`config.mk`:
```
export PLATFORM = ihp-sg13g2
export DESIGN_NAME = decode_stage
export DESIGN_NICKNAME = d
export VERILOG_FILES = /design/src/rtl/decoder_pkg.sv /design/src/rtl/decode_logic.sv /design/src/rtl/decode_stage.sv
export SDC_FILE = /design/constraint.sdc
export NUM_CORES = 1
export LEC_CHECK = 0
export BUFFER_PORTS_ARGS = -buffer_cell sg13g2_buf_2
export CORE_ASPECT_RATIO = 1.25
export CORE_MARGIN = 35
export CORE_UTILIZATION = 55
export DETAILED_ROUTE_END_ITERATION = 6
export PLACE_DENSITY = 0.89
export SKIP_CTS_REPAIR_TIMING = 1
export SYNTH_ARGS = -nofsm -noshare
export SYNTH_HDL_FRONTEND = slang
export SYNTH_SLANG_ARGS = --single-unit
```
`constraint.sdc`:
```
create_clock -name clk -period 2.4 [get_ports clk]
set_clock_uncertainty 0.1 [all_clocks]
set_input_delay 0 -clock clk [delete_from_list [all_inputs] [get_ports clk]]
set_output_delay 0 -clock clk [all_outputs]
set_load 0.01 [all_outputs]
```
`src/rtl/decoder_pkg.sv`:
```
// Shared decode definitions: instruction field layout, opcodes, FSM states and the control bundle
// handed from the decode stage to execute.
package decoder_pkg;

    localparam int INST_W         = 16;
    localparam int DATA_W         = 8;
    localparam int IMM_W          = 16;
    localparam int I_ADDR_W       = 12;
    localparam int REG_ADDR_WIDTH = 4;

    localparam int OPCODE_MSB         = 15;
    localparam int OPCODE_LSB         = 12;
    localparam int REG_FIELD_MSB      = 11;
    localparam int REG_FIELD_LSB      = 8;
    localparam int DATA_IMMEDIATE_MSB = DATA_W - 1;
    localparam int DATA_IMMEDIATE_LSB = 0;

    localparam logic [REG_ADDR_WIDTH-1:0] REG_STATUS = 4'hF;
    localparam logic [2:0]                ALU_SUB    = 3'd1;

    // Conditional branches carry their condition code in the two low opcode bits.
    typedef enum logic [3:0] {
        OPCODE_NOP   = 4'h0,
        OPCODE_SET   = 4'h1,
        OPCODE_ALUI  = 4'h2,
        OPCODE_ALUR  = 4'h3,
        OPCODE_GET   = 4'h4,
        OPCODE_PUT   = 4'h5,
        OPCODE_LOAD  = 4'h6,
        OPCODE_STORE = 4'h7,
        OPCODE_JUMP  = 4'h8,
        OPCODE_CMPI  = 4'h9,
        OPCODE_BRZ   = 4'hC,
        OPCODE_BRNZ  = 4'hD,
        OPCODE_BRC   = 4'hE,
        OPCODE_EXT   = 4'hF
    } opcode_e;

    typedef enum logic {
        NORMAL   = 1'b0,
        PREFIXED = 1'b1
    } decode_state_e;

    typedef struct packed {
        logic                      acc_write_enable;
        logic                      write_put_acc;
        logic                      read_get_acc;
        logic [REG_ADDR_WIDTH-1:0] reg_addr;
        logic                      read_data_output_enable;
        logic                      status_write_enable;
        logic                      data_memory_write_enable;
        logic                      data_memory_output_enable;
        logic                      jump_branch_select;
        logic                      immediate_address_select;
        logic                      unconditional_branch;
        logic [1:0]                branch_condition;
        logic                      pc_relative;
        logic                      alu_output_enable;
        logic [2:0]                alu_function;
        logic                      imm_to_acc;
        logic                      imm_to_alu_b;
    } decode_ctrl_t;

    function automatic logic uses_data_imm(decode_ctrl_t c);
        return c.imm_to_acc || c.imm_to_alu_b;
    endfunction

endpackage

```
`src/rtl/decode_logic.sv`:
```
// Combinational instruction -> control bundle translation; no state, no handshake.
// Unknown opcodes and EXT decode to an all-zero bundle (no-op).
module decode_logic
    import decoder_pkg::*;
(
    input  logic [INST_W-1:0] instruction,
    output decode_ctrl_t      ctrl
);

    logic [3:0]                opcode;
    logic [REG_ADDR_WIDTH-1:0] reg_field;
    logic                      unused_imm_bits;

    assign opcode          = instruction[OPCODE_MSB:OPCODE_LSB];
    assign reg_field       = instruction[REG_FIELD_MSB:REG_FIELD_LSB];
    assign unused_imm_bits = ^instruction[7:3];

    always_comb begin
        ctrl = '0;
        case (opcode)
            OPCODE_SET: begin
                ctrl.imm_to_acc       = 1'b1;
                ctrl.acc_write_enable = 1'b1;
            end
            OPCODE_ALUI: begin
                ctrl.imm_to_alu_b      = 1'b1;
                ctrl.alu_output_enable = 1'b1;
                ctrl.acc_write_enable  = 1'b1;
                ctrl.alu_function      = instruction[10:8];
            end
            OPCODE_ALUR: begin
                ctrl.read_data_output_enable = 1'b1;
                ctrl.reg_addr                = reg_field;
                ctrl.alu_output_enable       = 1'b1;
                ctrl.acc_write_enable        = 1'b1;
                ctrl.alu_function            = instruction[2:0];
            end
            OPCODE_GET: begin
                ctrl.read_get_acc            = 1'b1;
                ctrl.read_data_output_enable = 1'b1;
                ctrl.reg_addr                = reg_field;
                ctrl.acc_write_enable        = 1'b1;
            end
            OPCODE_PUT: begin
                ctrl.write_put_acc = 1'b1;
                ctrl.reg_addr      = reg_field;
            end
            OPCODE_LOAD: begin
                ctrl.immediate_address_select  = 1'b1;
                ctrl.data_memory_output_enable = 1'b1;
                ctrl.acc_write_enable          = 1'b1;
            end
            OPCODE_STORE: begin
                ctrl.immediate_address_select = 1'b1;
                ctrl.data_memory_write_enable = 1'b1;
            end
            OPCODE_JUMP: begin
                ctrl.jump_branch_select   = 1'b1;
                ctrl.unconditional_branch = 1'b1;
            end
            OPCODE_CMPI: begin
                ctrl.imm_to_alu_b        = 1'b1;
                ctrl.alu_output_enable   = 1'b1;
                ctrl.status_write_enable = 1'b1;
                ctrl.alu_function        = ALU_SUB;
            end
            OPCODE_BRZ, OPCODE_BRNZ, OPCODE_BRC: begin
                // The condition is evaluated against the status register, so read it out.
                ctrl.jump_branch_select      = 1'b1;
                ctrl.pc_relative             = 1'b1;
                ctrl.reg_addr                = REG_STATUS;
                ctrl.read_data_output_enable = 1'b1;
                ctrl.branch_condition        = opcode[1:0];
            end
            default: ctrl = '0;
        endcase
    end

endmodule

```
`src/rtl/decode_stage.sv`:
```
// Registered decode stage with EXT prefix handling: one cycle latency, valid/ready on both sides;
// outputs hold while out_valid && !out_ready, and flush discards the held output and any prefix.
module decode_stage
    import decoder_pkg::*;
(
    input  logic                clk,
    input  logic                reset,
    input  logic                flush,
    input  logic [INST_W-1:0]   instruction,
    input  logic                in_valid,
    output logic                in_ready,
    output logic                out_valid,
    input  logic                out_ready,
    output decode_ctrl_t        ctrl,
    output logic [IMM_W-1:0]    data_immediate,
    output logic [I_ADDR_W-1:0] address_immediate,
    output logic                prefix_pending,
    output logic                prefix_dropped
);

    decode_ctrl_t dec;

    decode_logic u_decode_logic (
        .instruction (instruction),
        .ctrl        (dec)
    );

    decode_state_e        state_q, state_d;
    logic [DATA_W-1:0]    ext_q, ext_d;
    logic                 dropped_q, dropped_d;
    logic                 out_valid_q, out_valid_d;
    decode_ctrl_t         ctrl_q, ctrl_d;
    logic [IMM_W-1:0]     data_imm_q, data_imm_d;
    logic [I_ADDR_W-1:0]  addr_imm_q, addr_imm_d;

    logic                 accept;
    logic                 is_ext;
    logic                 uses_imm;
    logic [DATA_W-1:0]    low_imm;

    assign in_ready = !flush && (!out_valid_q || out_ready);
    assign accept   = in_valid && in_ready;
    assign is_ext   = (instruction[OPCODE_MSB:OPCODE_LSB] == OPCODE_EXT);
    assign uses_imm = uses_data_imm(dec);
    assign low_imm  = instruction[DATA_IMMEDIATE_MSB:DATA_IMMEDIATE_LSB];

    always_ff @(posedge clk) begin
        if (reset) begin
            state_q   <= NORMAL;
            ext_q     <= '0;
            dropped_q <= 1'b0;
        end else begin
            state_q   <= state_d;
            ext_q     <= ext_d;
            dropped_q <= dropped_d;
        end
    end

    always_comb begin
        state_d   = state_q;
        ext_d     = ext_q;
        dropped_d = 1'b0;
        if (flush) begin
            state_d   = NORMAL;
            dropped_d = (state_q == PREFIXED);
        end else if (accept) begin
            if (is_ext) begin
                ext_d     = low_imm;
                state_d   = PREFIXED;
                dropped_d = (state_q == PREFIXED);
            end else begin
                // A prefix survives only into an instruction that consumes a data immediate.
                state_d   = NORMAL;
                dropped_d = (state_q == PREFIXED) && !uses_imm;
            end
        end
    end

    assign prefix_pending = (state_q == PREFIXED);
    assign prefix_dropped = dropped_q;

    always_comb begin
        out_valid_d = out_valid_q && !out_ready;
        ctrl_d      = ctrl_q;
        data_imm_d  = data_imm_q;
        addr_imm_d  = addr_imm_q;
        if (flush) begin
            out_valid_d = 1'b0;
        end else if (accept && !is_ext) begin
            out_valid_d = 1'b1;
            ctrl_d      = dec;
            addr_imm_d  = instruction[I_ADDR_W-1:0];
            if ((state_q == PREFIXED) && uses_imm) begin
                data_imm_d = {ext_q[IMM_W-DATA_W-1:0], low_imm};
            end else begin
                data_imm_d = {{(IMM_W-DATA_W){1'b0}}, low_imm};
            end
        end
    end

    always_ff @(posedge clk) begin
        if (reset) begin
            out_valid_q <= 1'b0;
            ctrl_q      <= '0;
            data_imm_q  <= '0;
            addr_imm_q  <= '0;
        end else begin
            out_valid_q <= out_valid_d;
            ctrl_q      <= ctrl_d;
            data_imm_q  <= data_imm_d;
            addr_imm_q  <= addr_imm_d;
        end
    end

    assign out_valid         = out_valid_q;
    assign ctrl              = ctrl_q;
    assign data_immediate    = data_imm_q;
    assign address_immediate = addr_imm_q;

endmodule

```
# [After elaboration in Yosys (flattened, before gate mapping)]
# Index checks and enable logic that the tools add are counted.
[totals] reg_bits=62 output_inout_bits=55 wordCells=81
[op_classes] n_eq_ne=13 mux=21 n_bitwise=1 n_reduce_logical=23
[op_table] cell="4-bit equality test (second input constant)" n=6
[op_table] cell="1-bit 2-to-1 mux" n=17
[op_table] cell="4-bit by 3-bit equality test with 1-bit output (second input constant)" n=4
[op_table] cell="16-bit 2-to-1 mux" n=1
[op_table] cell="4-bit case mux with 3 select lines" n=1
[op_table] cell="5-bit OR reduction" n=2
[op_table] cell="4-bit by 2-bit equality test with 1-bit output (second input constant)" n=2
[op_table] cell="4-bit case mux with 2 select lines" n=1
[op_table] cell="1-bit logical AND" n=6
[op_table] cell="2-bit OR reduction" n=3
[op_table] cell="3-bit OR reduction" n=2
[op_table] cell="1-bit zero test" n=5
[op_table] cell="4-bit by 1-bit equality test with 1-bit output (second input constant)" n=1
[op_table] cell="4-bit OR reduction" n=1
[op_table] cell="3-bit 2-to-1 mux" n=1
[op_table] cell="3-bit AND reduction" n=1
[op_table] cell="1-bit logical OR" n=2
[op_table] cell="2-bit AND reduction" n=1
[op_table] cell="1-bit NOT" n=1

# [Longest topological paths before layout]
# Gate-level depths: netlist (run 1).
[logic_depth] word_depth=9 mapped_depth=8

# [Hierarchy]
# A second synthesis (run 1) with hierarchy kept.
[hier_totals] hier_cells=313 hier_area_um2=5541.0
[by_module_without_submodules] mod="decode_stage" n_inst=1 cells_per_inst=253 area_per_inst_um2=4966.0 seq_area_each_um2=2645.4
[by_module_without_submodules] mod="decode_logic" n_inst=1 cells_per_inst=60 area_per_inst_um2=575.0 seq_area_each_um2=0.0

# [Least setup slack after synthesis (run 1)]
# Ideal clock, no wire load.
[synth_timing] kind="register -> register" from="register out_valid_q, in the netlist out_valid" to="register ext_q[5]" setup_time_ps=126 t_arrival_ps=745 required_ps=2174 path_slack_ps=1429 stages_incl_launch_ff=6 path_buffers=1 period_less_slack_ps=971 path_cell_list="dfrbpq_1 -> nor2b_1 -> nor3_2 -> buf_8 -> nand2b_1 -> a21oi_2"
[synth_via] elab_chain_cells=5
[synth_lines] element="start, declared" line_no="decode_stage.sv:31" text="logic out_valid_q, out_valid_d;"
[synth_lines] element="start signal, assigned" line_no="decode_stage.sv:108" text="out_valid_q <= out_valid_d;"
[synth_lines] element="1-bit zero test" line_no="decode_stage.sv:41" text="assign in_ready = !flush && (!out_valid_q || out_ready);"
[synth_lines] element="1-bit logical OR" line_no="decode_stage.sv:41"
[synth_lines] element="1-bit logical AND" line_no="decode_stage.sv:41"
[synth_lines] element="1-bit logical AND" line_no="decode_stage.sv:42" text="assign accept = in_valid && in_ready;"
[synth_lines] element="3-bit AND reduction (no line)"
[synth_lines] element="end signal, assigned" line_no="decode_stage.sv:54" text="ext_q <= ext_d;"
[synth_lines] element="end, declared" line_no="decode_stage.sv:29" text="logic [DATA_W-1:0] ext_q, ext_d;"
# Every way passes these cells.
# A chain may end at the register's enable or synchronous reset.

# [Worst setup path in the final report (run 1)]
[layout_timing] from="input instruction[14]" to="register ext_q[1]"
[layout_via] elab_chain_cells=2
[layout_lines] element="start, declared" line_no="decode_stage.sv:9" text="input logic [INST_W-1:0] instruction,"
[layout_lines] element="4-bit equality test" line_no="decode_stage.sv:43" text="assign is_ext = (instruction[OPCODE_MSB:OPCODE_LSB] == OPCODE_EXT);"
[layout_lines] element="3-bit AND reduction (no line)"
# Every way passes these cells.

==> qor.yml, run 1 <==
timing:
  drv_slew: 0
  finalSetupViolations: 0
  hold_viol: 0
  fanout_violations: 0
  setup_ws_ns: 0.801
  max_freq_mhz: 625
  rsz0062_at_grt: "false"
  fin_crit_sh_pct: 66.6
  fin_crit_ns: 1.60
  final.setup.tns_ns: 0
  relSlewSlack_pct: 87.8
  holdWs_ns: 0.0259
  worstMarginPinSlew_ns: 0.305
layout:
  final_cell_mix: "buf_2, nand2_1, dfrbpq_1, tiehi, a21oi_1"
  nFillCells: 377
  drive_gt1_share_pct: 19.4
  nets: 480
  antenna_cells: 0
  syn2layout_area_growth_pct: 28.2
  final_common_cell: "buf_2"
die:
  initial_core_util_pct: 57.2
  die_area_um2: 27200
  core_area_um2: 8620
  nWellTaps: 0
  ios: 76
  rows: 27
  die_y_um: 176
  dieWidth_um: 155
clock_tree:
  ctsRootBufferMaster: "buf_4"
  clk_latency_ns: 0.24
  clock_sinks: 54
  clkTransAtPathRegs_ns: 0.05
  cts_tree: "built"
  cts_made_buffers: 9
  cts_buffer_depth: 2
  htreeDepth: 3
synthesis:
  synth_cell_types: 27
  synth_seq_cells: 54
  synthCells: 305
  ys_seq_area_share_pct: 53.7
  synth_area_leader_cell: "dfrbpq_1"
  syn_avg_cell_area_um2: 16.2
  synth.area.top_cells: "dfrbpq_1, nand2_1, a21oi_1"
  synth_top_area_share_pct: 53.7
  synth_area_um2: 4930
  ys_warn_count: 1
job:
  max_cap_violations: 0
pwr:
  leakagePower_nw: 184
  powerDensity_nw_per_um2: 274
  total_power_mw: 1.73
  irDropWorstVdd_v: 0.00325
worst_hold_path:
  hp-class: "input pin to register"
grt:
  grt-ovfl-total: 0
  grt_max_degree: 9
  grt_antenna_before_repair: 0
  grt_pass1_wl_um: 16800
  grt_pass1_vias: 2410
  track_usage_pct: 5.58
placed_design:
  dp_slack_ns: 1.11
  numPortBuffers: 75
  place_hpwl_um: 9440
  gp_congestion: 0.513
setup_path:
  critPathKind: "input pin to register"
  worstPathArrival_ns: 1.63
  endpoint_kind: "register"
  critPathMaxFanout: 8
  start_kind: "input pin"
  ff2ff_setup_slack_ns: 0.83
  critPathRequiredTime_ns: 2.43
route:
  drtAntennaViolNets: 0
  drtIter0Drc: 146
  wirelength_um: 11700
  post-route-drc-count: 0
  drt-pass1-iter-count: 4
  wire_per_inst_um: 25.5
  vias: 2513
  viasPerCell: 5.47
run_status:
  outcome: "completed"
[Yosys cell counts (all sizes together)]
cell and count:
nand2 68, o21ai 10, buf 34, nand3b 3, inv 10, tiehi 1, nand4 2, a21o 1
and2 1, nor2b 11, or3 1, and3 2, dfrbpq 54, mux2 1, a221oi 4, a22oi 7
or4 8, nor2 10, a21oi 45, nand3 11, nand2b 15, nor3 6
[report_power, final]
group / internal (mW) / switching (mW) / total (mW)
logic: 0.0641 / 0.0884 / 0.153
registers: 1.24 / 0.00748 / 1.25
clock network: 0.141 / 0.193 / 0.334
[state kept, by name, summed over array words and instances (netlist names)]
signal / cells
prefix_pending: 1
prefix_dropped: 1
ext_q: 8
out_valid: 1
data_immediate: 16
ctrl: 23
address_immediate: 4
[worst max-delay path: stages]
cell and delay, ns:
dlygate4sd3_1 0.36, buf_2 0.11, nand4_1 0.23, nor3_2 0.20
buf_1 0.20, nand2b_1 0.11, a21oi_1 0.06, dlygate4sd3_1 0.37
[per-layer routing]
metal	vias to the layer above	global-route usage, %	wire length, um
Metal5	-	0	0
Metal4	0	0	468
Metal3	70	7.92	4610
Metal2	1131	15.1	6640
Metal1	1312	-	-
[layout make-up]
class	instances	area (um2)	share of cell area [%]
flip-flops and latches	54	2650	41.9
clock inverters	2	10.9	0.172
clock buffers	9	131	2.07
inverters	10	54.4	0.862
repair buffers	124	1210	19.1
tie cells	54	392	6.21
multi-input cells	206	1870	29.7
[cells by family (layout without fill, tap and decap cells)]
logic type | Yosys count | in the layout | share of synthesized area (%)
AOI/OAI and AO/OA | 67 | 67 | 13.2
buffers and inverters | 44 | 145 | 8.14
DFF | 54 | 54 | 53.7
muxes | 1 | 1 | 0.368
other | 1 | 54 | 0.147
and+or+nand+nor | 138 | 138 | 24.4
[metrics by stage]
stage / std cells / util [%] / area [um2]
4_1_cts: 440 / 69.7 / 6010
2_1_floorplan: 358 / - / 5310
3_3_place_gp: 429 / 68.0 / 5860
3_5_place_dp: 429 / 68.0 / 5860
6_report: 459 / 73.3 / 6320
5_1_grt: 459 / 73.3 / 6320
[worst paths after layout]
path                                    from                               to  depth (start not counted)
max                          instruction[14]            ext_q[1]$_SDFFE_PP0P_                          8
min                          instruction[15]            ext_q[4]$_SDFFE_PP0P_                          5
max reg2reg             out_valid$_SDFF_PP0_            ext_q[1]$_SDFFE_PP0P_                          6
min reg2reg  data_immediate[11]$_SDFFE_PP0P_  data_immediate[11]$_SDFFE_PP0P_                          2
Note: power is estimated with default switching activity, not from simulation.
==> inputs of run 2 (changes only) <==
- CORE_UTILIZATION: 55 -> 54
- PLACE_DENSITY: 0.89 -> 0.87
- clock period: 2.4 -> 1.5 ns (I/O delays scaled with it)
==> run 2 against run 1 <==
Effect of this change:
- sequential power rose by 59%
- non-clock buffer count down 2
- die area rose by 1.1%
- final cell count down 0.44%
- global-route usage down 0.13 points
- cell area decreased by 0.37%
- via count down 0.48%
- hold slack worse by 0.014 ns
- core utilization is 0.69 points lower
- first-iteration DRC count fell by 13%
- routed wire length down 2.8%
- combinational power is 58% higher
==> qor.yml, run 2 (synthesis gave the netlist of run 1 again) <==
run_status:
  outcome: "completed"
pwr:
  swShare_pct: 16.3  # -0.41 points
  internal_power_mw: 2.31  # +60%
  powerDensity_nw_per_um2: 438  # +60%
  p_seq_share_pct: 72.3  # +0.4 points
  power_switching_uw: 448  # +55%
  leakagePower_nw: 180  # -2.0%
  p_clk_share_pct: 19.0  # -0.3 points
  irDropWorstVdd_v: 0.00440  # +35%
  pwr-share-comb_pct: 8.7  # about the same
placed_design:
  place_hpwl_um: 9270  # -1.8%
  numPortBuffers: 75  # unchanged
  dp_slack_ns: 0.253  # -0.858 ns
  gp_congestion: 0.512  # -0.16%
worst_hold_path:
  hp-class: "input pin to register"
  holdPathStages: 4  # -1
  worstHoldEndpoint: "ctrl[14]$_SDFFE_PP0P_"
  worstHoldStart: "instruction[12]"
clock_tree:
  ctsRootBufferMaster: "buf_4"
  htreeDepth: 3  # unchanged
  clk_latency_ns: 0.24  # about the same
  clock_sinks: 54  # unchanged
  clkTransAtPathRegs_ns: 0.05  # about the same
  cts_made_buffers: 9  # unchanged
  cts_buffer_depth: 2  # unchanged
  cts_tree: "built"
layout:
  fin_util_pct: 72.6  # -0.69 points
  drive_gt1_share_pct: 19.9  # +0.52 points
  final_cell_mix: "buf_2, nand2_1, dfrbpq_1, tiehi, a21oi_1"
  antenna_cells: 0  # unchanged
  largest_reg_flops: 23  # unchanged
  nets: 478  # -0.42%
  final_common_cell: "buf_2"
  nFillCells: 412  # +9.3%
  syn2layout_area_growth_pct: 27.7
setup_path:
  critPathKind: "input pin to register"
  reg2reg_from: "out_valid$_SDFF_PP0_"
  critPathRequiredTime_ns: 1.50  # -0.93 ns
  worstPathArrival_ns: 1.29  # -0.34 ns
  reg2reg_to: "ctrl[7]$_SDFFE_PP0P_"
  crit_chain: "dlygate4sd3_1 -> buf_2 -> buf_1 -> nor2b_1 -> a22oi_1 -> buf_1 -> or4_1 -> a21oi_1"
  cp-startpoint: "instruction[13]"
  reg2reg_depth: 4  # -2
  ff2ff_setup_slack_ns: 0.26  # -0.57 ns
  crit_top_cell: "buf_1"
  endpoint_kind: "register"
  critPathMaxFanout: 8  # unchanged
  cp_slowest_cell: "dlygate4sd3_1"
  start_kind: "input pin"
  max_stage_delay_ns: 0.34  # -0.03 ns
grt:
  grt_pass1_wl_um: 16600  # -1.3%
  grt-ovfl-total: 0  # unchanged
  grt_max_degree: 9  # unchanged
  track_usage_pct: 5.46  # -0.13 points
  grt_pass1_vias: 2404  # -0.25%
  grt_antenna_before_repair: 0  # unchanged
die:
  dieWidth_um: 155  # +0.50%
  nWellTaps: 0  # unchanged
  ios: 76  # unchanged
  core_area_um2: 8670  # +0.57%
  die_y_um: 177  # +0.55%
  die_area_um2: 27500  # +1.1%
  rows: 27  # unchanged
  initial_core_util_pct: 56.8  # -0.32 points
timing:
  finalSetupViolations: 0  # unchanged
  hold_viol: 0  # unchanged
  worstMarginPinSlew_ns: 0.274  # -0.0313 ns
  drv_slew: 0  # unchanged
  fin_crit_sh_pct: 85.8
  relSlewSlack_pct: 89.1  # +1.2 points
  max_freq_mhz: 777
  fin_crit_ns: 1.29
  final.setup.tns_ns: 0  # unchanged
  rsz0062_at_grt: "false"
  fanout_violations: 0  # unchanged
  setup_ws_ns: 0.214  # -0.587 ns
route:
  drt-pass1-iter-count: 4  # unchanged
  wire_per_inst_um: 24.9  # -2.3%
  wirelength_um: 11400  # -2.8%
  drtIter0Drc: 127  # -13%
  vias: 2501  # -0.48%
  viasPerCell: 5.47  # about the same
  drtAntennaViolNets: 0  # unchanged
  post-route-drc-count: 0  # unchanged
job:
  max_cap_violations: 0  # unchanged
==> run 2: cell count changes in the layout (fill, tap and decap cells not counted), sizes merged <==
cell | before | now
dlygate4sd3 | 19 | 17
==> run 2: stage by stage <==
step	std cells	area, um2	power, mW	hold slack [ns]
2_1_floorplan	358	5310	2.15	-0.0624
3_3_place_gp	429	5870	2.23	0.0646
3_5_place_dp	429	5870	2.23	0.0680
4_1_cts	440	6010	2.74	-0.195
5_1_grt	457	6290	2.85	-0.000296
6_report	457	6290	2.76	0.0123
==> run 2: layer usage <==
metal | global-route usage (%) | part of all wire, % | wire (um) | vias to the layer above
Metal1 | - | - | - | 1311
Metal2 | 14.4 | 55 | 6260 | 1115
Metal3 | 8.09 | 42 | 4740 | 75
Metal4 | 0 | 3.5 | 393 | 0
Metal5 | 0 | 0 | 0 | -
==> run 2: worst max-delay path, delay by kind of cell <==
family | cells | cell delay, ns
compound gates | 2 | 0.19
buf+inv | 4 | 0.74
simple gates | 2 | 0.35
==> run 2: cell type report <==
| cell class | instances | area [um2] | share of cell area (%) |
|---|---|---|---|
| Clock inverter | 2 | 10.9 | 0.173 |
| Clock buffer | 9 | 131 | 2.08 |
| Multi-Input combinational cell | 206 | 1870 | 29.8 |
| Sequential cell | 54 | 2650 | 42.0 |
| Inverter | 10 | 54.4 | 0.865 |
| Tie cell | 54 | 392 | 6.23 |
| Timing Repair Buffer | 122 | 1180 | 18.8 |
==> run 2: power groups by stage <==
stage / sequential [mW] / clock [mW] / combinational [mW]
after global placement: 2.02 / 0 / 0.206
after floorplan: 2.02 / 0 / 0.130
after CTS: 1.99 / 0.539 / 0.211
after detailed placement: 2.02 / 0 / 0.210
after global routing: 1.99 / 0.592 / 0.267
final: 1.99 / 0.523 / 0.241
==> run 2: how the worst max path moves through the flow <==
stage                                      endpoint  slack [ns]
detailed placement             ctrl[7]$_SDFFE_PP0P_        0.25
global route                  ext_q[5]$_SDFFE_PP0P_        0.14
finish              data_immediate[12]$_SDFFE_PP0P_        0.21
floorplan                     ext_q[5]$_SDFFE_PP0P_        0.53
CTS                            ctrl[7]$_SDFFE_PP0P_        0.23
global placement               ctrl[8]$_SDFFE_PP0P_        0.30
==> inputs of run 3 (changes only) <==
- ABC_CLOCK_PERIOD_IN_PS: not set -> 1500
- RECOVER_POWER: not set -> 50
==> run 3 against run 2 <==
Effect of this change:
- clock power about the same
- largest power group unchanged
- fmax decreased by 1.5%
- setup slack got worse by 0.019 ns
- non-clock buffer count unchanged
- total power decreased by 0.22%
- sequential power about the same
- sequential share of layout area increased by 0.66 points
- critical path depth decreased by 1
- clock-buffer cell count unchanged
- combinational power decreased by 3%
==> qor.yml, run 3 (synthesis gave the netlist of run 1 again) <==
pwr:
  irDropWorstVdd_v: 0.00445  # +1.2%
  leakagePower_nw: 179  # -0.62%
  total_power_mw: 2.75  # -0.22%
  powerDensity_nw_per_um2: 444  # +1.4%
route:
  viasPerCell: 5.44  # -0.60%
  post-route-drc-count: 0  # unchanged
  wirelength_um: 11400  # -0.18%
  drtAntennaViolNets: 0  # unchanged
  drtIter0Drc: 148  # +17%
  wire_per_inst_um: 24.9  # -0.18%
  vias: 2486  # -0.60%
  drt-pass1-iter-count: 4  # unchanged
die:
  die_y_um: 177  # unchanged
  ios: 76  # unchanged
  initial_core_util_pct: 56.8  # unchanged
  core_area_um2: 8670  # unchanged
  rows: 27  # unchanged
  die_area_um2: 27500  # unchanged
  nWellTaps: 0  # unchanged
  dieWidth_um: 155  # unchanged
timing:
  worstMarginPinSlew_ns: 0.276  # +0.00199 ns
  finalSetupViolations: 0  # unchanged
  fin_crit_ns: 1.31  # +0.0195 ns
  relSlewSlack_pct: 89.0  # about the same
  hold_viol: 0  # unchanged
  max_freq_mhz: 766  # -1.5%
  fanout_violations: 0  # unchanged
  final.setup.tns_ns: 0  # unchanged
  fin_crit_sh_pct: 87.1  # +1.3 points
  rsz0062_at_grt: "false"
  drv_slew: 0  # unchanged
setup_path:
  start_kind: "input pin"
  critPathMaxFanout: 8  # unchanged
  endpoint_kind: "register"
  worstPathArrival_ns: 1.29  # about the same
  critPathRequiredTime_ns: 1.49  # about the same
  critPathKind: "input pin to register"
placed_design:
  numPortBuffers: 75  # unchanged
  place_hpwl_um: 9270  # unchanged
  gp_congestion: 0.512  # unchanged
grt:
  grt_pass1_vias: 2404  # unchanged
  grt-ovfl-total: 0  # unchanged
  grt_max_degree: 9  # unchanged
  grt_pass1_wl_um: 16600  # unchanged
  grt_antenna_before_repair: 0  # unchanged
  track_usage_pct: 5.46  # unchanged
clock_tree:
  ctsRootBufferMaster: "buf_4"
  clkTransAtPathRegs_ns: 0.05  # about the same
  clk_latency_ns: 0.24  # about the same
  clock_sinks: 54  # unchanged
  htreeDepth: 3  # unchanged
  cts_tree: "built"
  cts_buffer_depth: 2  # unchanged
  cts_made_buffers: 9  # unchanged
worst_hold_path:
  hp-class: "input pin to register"
layout:
  final_common_cell: "buf_1"
  antenna_cells: 0  # unchanged
  final_cell_mix: "buf_1, nand2_1, dfrbpq_1, tiehi, a21oi_1"
  drive_gt1_share_pct: 8.10  # -12 points
  nets: 478  # unchanged
  largest_reg_flops: 23  # unchanged
  syn2layout_area_growth_pct: 25.7
run_status:
  outcome: "completed"
job:
  max_cap_violations: 0  # unchanged
-- run 3: worst paths after layout --
check                        startpoint                     to  slack [ns]  cells past startpoint
hold reg to reg   ctrl[14]$_SDFFE_PP0P_  ctrl[14]$_SDFFE_PP0P_        0.20                      2
hold / removal          instruction[12]   ctrl[1]$_SDFFE_PP0P_        0.01                      4
setup reg to reg   out_valid$_SDFF_PP0_   ctrl[7]$_SDFFE_PP0P_        0.26                      4
setup / recovery                  flush   ctrl[7]$_SDFFE_PP0P_        0.19                      7
-- run 3: critical path, stage by stage --
cell	delay (ns)
dlygate4sd3_1	0.37
buf_2	0.11
nand2b_1	0.19
nor2_1	0.18
buf_1	0.19
nand2b_1	0.10
a221oi_1	0.16
-- run 3: area by class of cell --
class,count,area (um2)
tie cells,54,392
fillers,439,2480
clock inverters,2,10.9
repair buffers,122,1090
flip-flops and latches,54,2650
inverters,10,54.4
multi-input cells,206,1870
clock buffers,9,131
-- run 3: metal layers --
metal	vias up	routed length [um]	track usage [%]
Metal2	1118	6300	14.4
Metal4	0	316	0
Metal3	60	4750	8.09
Metal5	-	0	0
Metal1	1308	-	-
-- run 3: per-stage QoR --
| stage | area (um2) | utilization, % | setup slack [ns] | cells | hold slack [ns] |
|---|---|---|---|---|---|
| after global routing | 6190 | 71.4 | 0.142 | 457 | -0.000309 |
| after floorplan | 5310 | - | 0.529 | 358 | -0.0624 |
| final | 6190 | 71.4 | 0.194 | 457 | 0.0122 |
| after global placement | 5870 | 67.7 | 0.304 | 429 | 0.0646 |
| after CTS | 6010 | 69.4 | 0.234 | 440 | -0.195 |
| after detailed placement | 5870 | 67.7 | 0.253 | 429 | 0.0680 |
-- run 3: where the power goes --
| group | switching (mW) | internal [mW] | total [mW] |
|---|---|---|---|
| clock | 0.299 | 0.225 | 0.525 |
| sequential | 0.0115 | 1.98 | 1.99 |
| combinational | 0.140 | 0.0943 | 0.234 |
